File: src/rtl/scroll_sequencer.sv
// scroll_sequencer: steps a 4-bit frame index for the seven-segment scroll display.
// Ports: CLK, RST_N (sync active-low), RUN, DIR, LOOP, STEP, CLR in; FRAME[3:0], TICK, BUSY, DONE out.
module scroll_sequencer #(
  parameter int unsigned DIV        = 12_500_000,
  parameter int unsigned LAST_FRAME = 9
) (
  input  logic       CLK,
  input  logic       RST_N,
  input  logic       RUN,
  input  logic       DIR,
  input  logic       LOOP,
  input  logic       STEP,
  input  logic       CLR,
  output logic [3:0] FRAME,
  output logic       TICK,
  output logic       BUSY,
  output logic       DONE
);

  localparam int unsigned   PW     = $clog2(DIV);
  localparam logic [PW-1:0] CNT_TC = PW'(DIV - 1);
  localparam logic [3:0]    LAST   = 4'(LAST_FRAME);

  typedef enum logic [1:0] {
    S_IDLE,
    S_RUN,
    S_DONE
  } state_t;

  state_t        r_state;
  state_t        w_state_nxt;
  logic [PW-1:0] r_cnt;
  logic [PW-1:0] w_cnt_nxt;
  logic [3:0]    r_frame;
  logic [3:0]    w_frame_nxt;
  logic          r_tick;
  logic          w_tick_nxt;
  logic          r_step_q;
  logic          w_step_rise;
  logic          w_tc;
  logic [3:0]    w_adv_frame;
  logic          w_adv_end;

  assign w_step_rise = STEP & ~r_step_q;
  assign w_tc        = (r_cnt == CNT_TC);

  // Candidate next frame, already wrapped; w_adv_end marks
  // that the wrap crossed the end of the sequence.
  always_comb begin
    w_adv_frame = r_frame;
    w_adv_end   = 1'b0;
    if (!DIR) begin
      if (r_frame < LAST) begin
        w_adv_frame = r_frame + 4'd1;
      end else begin
        w_adv_frame = 4'd0;
        w_adv_end   = 1'b1;
      end
    end else begin
      if (r_frame > LAST) begin
        w_adv_frame = LAST;
      end else if (r_frame != 4'd0) begin
        w_adv_frame = r_frame - 4'd1;
      end else begin
        w_adv_frame = LAST;
        w_adv_end   = 1'b1;
      end
    end
  end

  always_comb begin
    w_state_nxt = r_state;
    w_cnt_nxt   = r_cnt;
    w_frame_nxt = r_frame;
    w_tick_nxt  = 1'b0;
    if (CLR) begin
      w_state_nxt = S_IDLE;
      w_cnt_nxt   = '0;
      w_frame_nxt = DIR ? LAST : 4'd0;
    end else begin
      unique case (r_state)
        S_IDLE: begin
          w_cnt_nxt = '0;
          // Manual steps always wrap, whatever LOOP says.
          if (w_step_rise) begin
            w_frame_nxt = w_adv_frame;
            w_tick_nxt  = 1'b1;
          end
          if (RUN) w_state_nxt = S_RUN;
        end
        S_RUN: begin
          if (w_tc) begin
            w_cnt_nxt = '0;
            if (w_adv_end && !LOOP) begin
              w_state_nxt = S_DONE;
            end else begin
              w_frame_nxt = w_adv_frame;
              w_tick_nxt  = 1'b1;
            end
          end else begin
            w_cnt_nxt = r_cnt + PW'(1);
          end
          // A terminal-count advance still lands before pausing.
          if (!RUN) begin
            w_state_nxt = S_IDLE;
            w_cnt_nxt   = '0;
          end
        end
        S_DONE: begin
          w_cnt_nxt = '0;
          if (!RUN) w_state_nxt = S_IDLE;
        end
        default: begin
          w_state_nxt = S_IDLE;
          w_cnt_nxt   = '0;
        end
      endcase
    end
  end

  always_ff @(posedge CLK) begin
    if (!RST_N) begin
      r_state  <= S_IDLE;
      r_cnt    <= '0;
      r_frame  <= 4'd0;
      r_tick   <= 1'b0;
      r_step_q <= 1'b0;
    end else begin
      r_state  <= w_state_nxt;
      r_cnt    <= w_cnt_nxt;
      r_frame  <= w_frame_nxt;
      r_tick   <= w_tick_nxt;
      r_step_q <= STEP;
    end
  end

  assign FRAME = r_frame;
  assign TICK  = r_tick;
  assign BUSY  = (r_state == S_RUN);
  assign DONE  = (r_state == S_DONE);

endmodule

File: config.mk
export PLATFORM = ihp-sg13g2
export DESIGN_NAME = scroll_sequencer
export DESIGN_NICKNAME = d
export VERILOG_FILES = /design/src/rtl/scroll_sequencer.sv
export SDC_FILE = /design/constraint.sdc
export NUM_CORES = 1
export LEC_CHECK = 0
export BUFFER_PORTS_ARGS = -buffer_cell sg13g2_buf_2
export CAP_MARGIN = 15
export CORE_MARGIN = 17
export CORE_UTILIZATION = 59
export DETAILED_ROUTE_END_ITERATION = 8
export PLACE_DENSITY = 0.81
export SKIP_CTS_REPAIR_TIMING = 1
export SLEW_MARGIN = 20
export SYNTH_ARGS = -nofsm -noshare
export SYNTH_HDL_FRONTEND = slang
export SYNTH_SLANG_ARGS = --single-unit
File: constraint.sdc
create_clock -name CLK -period 1.95 [get_ports CLK]
set_clock_uncertainty 0.2 [all_clocks]
set_input_delay 0.195 -clock CLK [delete_from_list [all_inputs] [get_ports CLK]]
set_output_delay 0.195 -clock CLK [all_outputs]
set_load 0.01 [all_outputs]
==> flow_metrics.tcl, run 1 <==
set metrics [dict create \
    cts-root-buf "buf_4" \
    fin_hold_ws_ps 56.6 \
    ys_seq_area_share_pct 50.5 \
    drc_errors 0 \
    slew_viol_final 0 \
    fillers 218 \
    synth_top_cell_area_share_pct 50.5 \
    fmax_ghz 0.635 \
    min_path_type "input pin to register" \
    wl_per_cell_um 19.7 \
    syn_to_final_growth_pct 16.4 \
    period_minus_slack_ps 1570 \
    worstPathMaxFanout 8 \
    critPathLaunchType "register" \
    nets 252 \
    critical_path_arrival_ps 1470 \
    ios 14 \
    p_leak_uw 0.0974 \
    end_kind "register" \
    gr-total-overflow 0 \
    tns_ps 0 \
    worstRegToRegCells 6 \
    dieArea_sq_um 11300 \
    yosysWarnings 1 \
    post-route-period-util_pct 80.8 \
    rows 18 \
    rsz0062_at_grt "false" \
    cts_sinks 32 \
    hold_viol_final 0 \
    htree_levels 3 \
    grt_pass1_vias 1308 \
    clkPwrFrac_pct 24.2 \
    sequentialPowerShare_pct 70.7 \
    powerDensity_nw_per_um2 352 \
    critPathLaunch "r_cnt[15]$_SDFF_PP0_" \
    ant_nets 0 \
    numCtsBuffers 9 \
    p_sw_uw 181 \
    clk_latency_ps 220 \
    fp.dieW_um 107 \
    drt_iter0_markers 74 \
    dieHeight_um 107 \
    n_antenna_cell 0 \
    grt_pass1_wl_um 7580 \
    portBuffers 13 \
    place_hpwl_um 3670 \
    synth_seq_cells 32 \
    synth_area_leaders "dfrbpq_1, xor2_1, nor2_1" \
    core_sq_um 4900 \
    slew_headroom_pct 92.6 \
    grt_usage_pct 6.27 \
    ff_latch_area_sq_um 1570 \
    via_count 1339 \
    comb_power_share_pct 5.1 \
    setup_viol 0 \
    ys_types 28 \
    r2r-start "r_cnt[15]$_SDFF_PP0_" \
    syn_area_sq_um 3100 \
    antenna_found_initial 0 \
    p_sw_share_pct 14.3 \
    drtPass1Iterations 4 \
    wirelength_um 4780 \
    yosysTopAreaCell "dfrbpq_1" \
    drv_fanout 0 \
    reg2reg_to "r_cnt[3]$_SDFF_PP0_" \
    syn_inst 187 \
    clockBufferDepth 2 \
    place.gp.congestion 0.470 \
    crit_type "register to register" \
    critPathCapture "r_cnt[3]$_SDFF_PP0_" \
    drive_above_1_share_pct 9.88 \
    cp.required_ps 1840 \
    syn_avg_cell_area_sq_um 16.6 \
    run_status "completed" \
    worstMarginPinSlew_ps 185 \
    start_util_pct 63.4 \
    peakVddDrop_mv 2.60 \
    cap_violations 0 \
    grt_max_degree 9 \
    power.internal_uw 1090 \
    path_clk_slew_ps 40 \
    tritoncts "done" \
    r2r_slack_ps 380 \
    multiInputGateArea_sq_um 1420 \
    drt-vias-per-instance 5.51 \
    taps 0 \
]
==> cell usage after synthesis, drive strengths merged <==
cell	count
xnor2	9
and4	7
a21oi	12
inv	7
xor2	15
or3	3
nor4	2
nand4	3
nand3	6
nor2b	6
tiehi	1
nor3	4
nand2	17
nor2	29
o21ai	7
nand3b	1
mux2	1
and2	4
buf	8
dfrbpq	32
nand2b	4
or2	1
and3	6
a221oi	2
==> critical path: stages, from the launching register on <==
cell and delay, ps:
dfrbpq_1 240, and4_1 190, and3_1 170, and3_1 180, or3_1 200, buf_1 200
nor2_1 80
==> sequential cells by signal (all words and copies together), names as in the netlist <==
name / flops
FRAME: 4
r_state: 2
TICK: 1
r_cnt: 24
r_step_q: 1
==> layout by cell type, fill, tap and decap left out <==
cell / instances
nor2_1: 29
mux2_1: 1
buf_2: 13
nand2b_1: 4
a21oi_2: 1
nand3b_1: 1
and2_1: 4
a221oi_1: 2
buf_4: 9
or2_1: 1
a21oi_1: 11
nor4_1: 2
nand4_1: 3
dfrbpq_1: 32
and4_1: 6
tiehi: 32
xnor2_1: 9
nand3_1: 6
nor2b_1: 6
and3_1: 6
xor2_1: 15
nand2_1: 17
or3_1: 3
inv_1: 7
buf_1: 8
and4_2: 1
nor3_1: 4
dlygate4sd3_1: 3
o21ai_1: 7
==> per-stage QoR <==
stage	cell area (sq um)	std cells	utilization, %	total power [uW]	setup WS [ps]
6_report	3610	243	73.7	1270	375
5_1_grt	3610	243	73.7	1310	270
4_1_cts	3560	240	72.7	1270	364
3_5_place_dp	3430	231	70.1	967	378
3_3_place_gp	3430	231	70.1	963	428
2_1_floorplan	3330	218	-	947	512
==> how the worst min path moves through the flow <==
| stage | cells after the start | startpoint | endpoint |
|---|---|---|---|
| global route | 4 | CLR | FRAME[0]$_SDFFE_PN0P_ |
| detailed placement | 1 | r_state[1]$_SDFFE_PP0P_ | r_state[0]$_SDFFE_PP0P_ |
| CTS | 3 | STEP | r_step_q$_SDFF_PN0_ |
| finish | 4 | CLR | FRAME[0]$_SDFFE_PN0P_ |
| floorplan | 1 | r_state[1]$_SDFFE_PP0P_ | r_state[0]$_SDFFE_PP0P_ |
| global placement | 1 | r_cnt[0]$_SDFF_PP0_ | r_cnt[0]$_SDFF_PP0_ |
==> cells by family (layout without fill, tap and decap cells) <==
logic type / after synthesis / count (layout) / synth area share [%]
XOR/XNOR: 24 / 24 / 11.2
other: 1 / 32 / 0.234
flip-flops: 32 / 32 / 50.5
AND/OR/NAND/NOR: 93 / 93 / 27.2
multiplexers: 1 / 1 / 0.584
buffers and inverters: 15 / 40 / 3.57
AO/OA/AOI/OAI: 21 / 21 / 6.66
==> final cells by class <==
class / instances / share of cell area [%]
tie cells: 32 / 6.43
inverters: 7 / 1.05
multi-input cells: 139 / 39.3
clock buffers: 9 / 3.62
repair buffers: 24 / 6.23
flip-flops and latches: 32 / 43.4
==> power by group through the flow <==
stage                     Combinational (uW)  Clock (uW)  Sequential [uW]
after floorplan                         38.5           0              909
after global placement                  55.8           0              907
after detailed placement                58.7           0              908
after CTS                               59.1         314              898
after global routing                    72.3         338              898
final                                   65.2         308              898
==> layer usage <==
metal / vias to the layer above / part of all wire, % / wire (um) / GRT usage [%]
Metal1: 736 / - / - / -
Metal2: 565 / 59 / 2810 / 17.7
Metal4: 0 / 3.0 / 142 / 0
Metal5: - / 0 / 0 / 0
Metal3: 38 / 38 / 1820 / 8.54
No activity file was read; power rests on OpenSTA's default activity.
==> inputs of run 2 (changes only) <==
==> constraint.sdc (replaced) <==
create_clock -name CLK -period 1.65 [get_ports CLK]
set_clock_uncertainty 0.2 [all_clocks]
set_input_delay 0.165 -clock CLK [delete_from_list [all_inputs] [get_ports CLK]]
set_output_delay 0.165 -clock CLK [all_outputs]
set_load 0.01 [all_outputs]
==> run 2 against run 1 <==
Net effect:
- sequential cell count did not move
- non-clock buffer count rose by 3
- sequential share of layout area fell by 0.50 points
- routed wire length fell by 7.3%
- first-iteration DRC count rose by 64%
==> flow_metrics.tcl, run 2 (synthesized netlist as in run 1, its figures left out) <==
set metrics [dict create \
    run_status "completed" \
    place.gp.congestion 0.470 \
    hold_viol_final 0 \
    drt_iter0_markers 121 \
    grt_pass1_vias 1298 \
    drt-vias-per-instance 5.46 \
    wirelength_um 4430 \
    min_to "FRAME[0]$_SDFFE_PN0P_" \
    cap_violations 0 \
    fmax_ghz 0.636 \
    slew_headroom_pct 92.0 \
    end_kind "register" \
    r2r_slack_ps 80 \
    drc_errors 0 \
    dieHeight_um 107 \
    via_count 1342 \
    post-route-period-util_pct 95.3 \
    syn_to_final_growth_pct 17.7 \
    slew_viol_final 0 \
    worstMarginPinSlew_ps 200 \
    path_clk_slew_ps 40 \
    worstRegToRegCells 6 \
    drive_above_1_share_pct 10.2 \
    fp.dieW_um 107 \
    fillers 206 \
    place_hpwl_um 3330 \
    portBuffers 13 \
    utilization_pct 74.6 \
    tritoncts "done" \
    grt_pass1_wl_um 7330 \
    setup_viol 0 \
    regMostFlops "r_cnt" \
    clockBufferDepth 2 \
    min_path_type "input pin to register" \
    r2r-start "r_cnt[0]$_SDFF_PP0_" \
    tns_ps 0 \
    htree_levels 3 \
    nets 255 \
    taps 0 \
    dieArea_sq_um 11300 \
    critPathLaunch "r_cnt[0]$_SDFF_PP0_" \
    powerDensity_nw_per_um2 414 \
    core_sq_um 4900 \
    cts-root-buf "buf_4" \
    wl_per_cell_um 18.0 \
    numCtsBuffers 9 \
    peakVddDrop_mv 7.17 \
    ios 14 \
    rows 18 \
    critical_path_arrival_ps 1460 \
    drv_fanout 0 \
    ant_nets 0 \
    start_util_pct 63.4 \
    cts_sinks 32 \
    grt_max_degree 9 \
    p_leak_uw 0.0972 \
    cp.required_ps 1540 \
    critPathLaunchType "register" \
    drtPass1Iterations 4 \
    crit_type "register to register" \
    rsz0062_at_grt "false" \
    mostFrequentLayoutCells "dfrbpq_1, tiehi, nor2_1" \
    worstPathMaxFanout 7 \
    reg2reg_to "r_cnt[19]$_SDFF_PP0_" \
    antenna_found_initial 0 \
    hold_path_depth 4 \
    grt_usage_pct 5.83 \
    hold_path.startpoint "DIR" \
    period_minus_slack_ps 1570 \
    gr-total-overflow 0 \
    largest_register_ffs 24 \
    n_antenna_cell 0 \
    clk_latency_ps 210 \
]
[run 2: cell types whose count changed in the layout (fill, tap and decap cells not counted), sizes merged]
| cell | before | now |
|---|---|---|
| dlygate4sd3 | 3 | 5 |
| buf | 30 | 31 |
[run 2: power by group]
part           switching, uW  internal (uW)
combinational           43.9           33.7
clock                    176            199
sequential              3.09           1060
total                    223           1290
[run 2: layout make-up]
type / instances / area (sq um) / share of cell area [%]
sequential: 32 / 1570 / 42.9
multi-input combinational: 139 / 1420 / 38.9
timing repair buffer: 27 / 265 / 7.25
tie: 32 / 232 / 6.36
clock buffer: 9 / 131 / 3.57
inverter: 7 / 38.1 / 1.04
[run 2: routing by layer]
metal	track usage, %	up-vias	wire, um
Metal5	0	-	0
Metal4	0	0	65
Metal3	8.87	23	1850
Metal2	15.2	583	2520
Metal1	-	736	-
[run 2: worst max-delay path, stage by stage, from the launching register on]
cell,delay (ps)
dfrbpq_1,230
and4_1,200
and4_2,230
and4_2,250
and4_1,190
xnor2_1,100
nor2_1,50
[run 2: how the worst max path moves through the flow]
stage	endpoint	slack, ps
global placement	r_cnt[19]$_SDFF_PP0_	170
global route	r_cnt[19]$_SDFF_PP0_	30
floorplan	r_cnt[19]$_SDFF_PP0_	210
CTS	r_cnt[19]$_SDFF_PP0_	70
detailed placement	r_cnt[19]$_SDFF_PP0_	70
finish	r_cnt[19]$_SDFF_PP0_	80
[run 2: per-stage QoR]
stage	instance area [sq um]	hold WS (ps)	instances	worst slack, ps	power, uW
5_1_grt	3650	57.0	246	27.3	1560
6_report	3650	55.7	246	78.3	1510
4_1_cts	3570	-89.3	241	68.4	1510
2_1_floorplan	3330	56.6	218	212	1120
3_5_place_dp	3440	99.1	232	74.9	1140
3_3_place_gp	3440	93.7	232	167	1140
==> inputs of run 3 (changes only) <==
--- a/config.mk
+++ b/config.mk
@@ -10,6 +10,7 @@
 export CORE_MARGIN = 17
 export CORE_UTILIZATION = 59
 export DETAILED_ROUTE_END_ITERATION = 8
+export MAX_ROUTING_LAYER = Metal4
 export PLACE_DENSITY = 0.81
 export SKIP_CTS_REPAIR_TIMING = 1
 export SLEW_MARGIN = 20
==> run 3 against run 2 <==
Net effect:
- combinational power barely moved
- largest cell class unchanged
- largest power group unchanged
- die area is the same
- routed wire length is 0.52% lower
- clock power barely moved
- final cell count unchanged
==> flow_metrics.tcl, run 3 (synthesized netlist as in run 1, its figures left out) <==
set metrics [dict create \
    critical_path_arrival_ps 1470 \
    start_util_pct 63.4 \
    crit_chain "and4_1 > and4_2 > and4_1 > and4_1 > xnor2_1 > nor2_1" \
    drive_above_1_share_pct 9.76 \
    portBuffers 13 \
    slew_viol_final 0 \
    grt_usage_pct 8.09 \
    regMostFlops "r_cnt" \
    dieHeight_um 107 \
    clk_latency_ps 210 \
    fmax_ghz 0.632 \
    drv_fanout 0 \
    design_area_sq_um 3650 \
    worst_slack_ps 67.6 \
    crit_type "register to register" \
    htree_levels 3 \
    tns_ps 0 \
    mostFrequentLayoutCells "dfrbpq_1, tiehi, nor2_1" \
    slowest_delay_ps 260 \
    n_antenna_cell 0 \
    core_sq_um 4900 \
    placedCellCount 232 \
    grt_max_degree 9 \
    cts_sinks 32 \
    cts-root-buf "buf_4" \
    slew_headroom_pct 92.0 \
    ios 14 \
    placed_cell_area_sq_um 3440 \
    period_minus_slack_ps 1580 \
    wl_per_cell_um 17.9 \
    path_clk_slew_ps 40 \
    end_kind "register" \
    cp_num_buf_inv 0 \
    worstPathMaxFanout 7 \
    drt-vias-per-instance 5.40 \
    drc_errors 0 \
    p_leak_uw 0.0971 \
    ant_nets 0 \
    fillers 207 \
    min_path_type "input pin to register" \
    gr-total-overflow 0 \
    cap_violations 0 \
    drtPass1Iterations 4 \
    grt_pass1_wl_um 7320 \
    cp.required_ps 1540 \
    post-route-period-util_pct 95.9 \
    syn_to_final_growth_pct 17.7 \
    setup_viol 0 \
    clockBufferDepth 2 \
    place.gp.congestion 0.579 \
    final_cells 246 \
    numCtsBuffers 9 \
    powerDensity_nw_per_um2 414 \
    nets 255 \
    critPathLaunchType "register" \
    fp.dieW_um 107 \
    worstMarginPinSlew_ps 201 \
    rows 18 \
    critPathTopFamily "simple AND/OR/NAND/NOR gates" \
    critPathSlowestCell "and4_1" \
    tritoncts "done" \
    largest_register_ffs 24 \
    r2r_slack_ps 70 \
    cpMostUsedCell "and4_1" \
    place_hpwl_um 3330 \
    wirelength_um 4410 \
    peakVddDrop_mv 7.16 \
    post-place-ws_ps 74.9 \
    taps 0 \
    via_count 1329 \
    run_status "completed" \
    rsz0062_at_grt "false" \
    antenna_found_initial 0 \
    dieArea_sq_um 11300 \
    drt_iter0_markers 130 \
    hold_viol_final 0 \
    grt_pass1_vias 1319 \
]
==> run 3: routing by layer <==
layer | wire [um] | track usage [%] | share of wire, % | vias to the layer above
Metal1 | - | - | - | 736
Metal2 | 2500 | 15.1 | 57 | 573
Metal3 | 1850 | 8.90 | 42 | 20
Metal4 | 59 | 0 | 1.3 | 0
Metal5 | 0 | - | 0 | -
==> run 3: report_power, final <==
part	internal, uW	switching (uW)
clock network	199	173
registers	1060	3.07
logic	33.7	43.9
==> run 3: final cells by class <==
| class | instances | area [sq um] | share of cell area (%) |
|---|---|---|---|
| flip-flops and latches | 32 | 1570 | 42.9 |
| multi-input cells | 139 | 1420 | 38.8 |
| repair buffers | 27 | 265 | 7.25 |
| tie cells | 32 | 232 | 6.36 |
| clock buffers | 9 | 131 | 3.58 |
| inverters | 7 | 38.1 | 1.04 |
==> run 3: path summary, 6_finish.rpt <==
kind | from | end | cells past startpoint
setup / recovery | r_cnt[0]$_SDFF_PP0_ | r_cnt[19]$_SDFF_PP0_ | 6
hold / removal | DIR | FRAME[0]$_SDFFE_PN0P_ | 4
setup reg to reg | r_cnt[0]$_SDFF_PP0_ | r_cnt[19]$_SDFF_PP0_ | 6
hold reg to reg | r_state[1]$_SDFFE_PP0P_ | TICK$_SDFF_PP0_ | 1
==> run 3: worst min-delay path, cell delays in order <==
cell	delay [ps]
buf_2	80
a21oi_1	50
or3_1	80
a21oi_1	60
==> run 3: per-stage QoR <==
stage,util [%],hold WS [ps],power (uW)
4_1_cts,72.9,-89.3,1510
3_5_place_dp,70.2,99.1,1140
5_1_grt,74.6,57.7,1560
3_3_place_gp,70.2,93.7,1140
2_1_floorplan,-,56.6,1120
6_report,74.6,55.0,1510
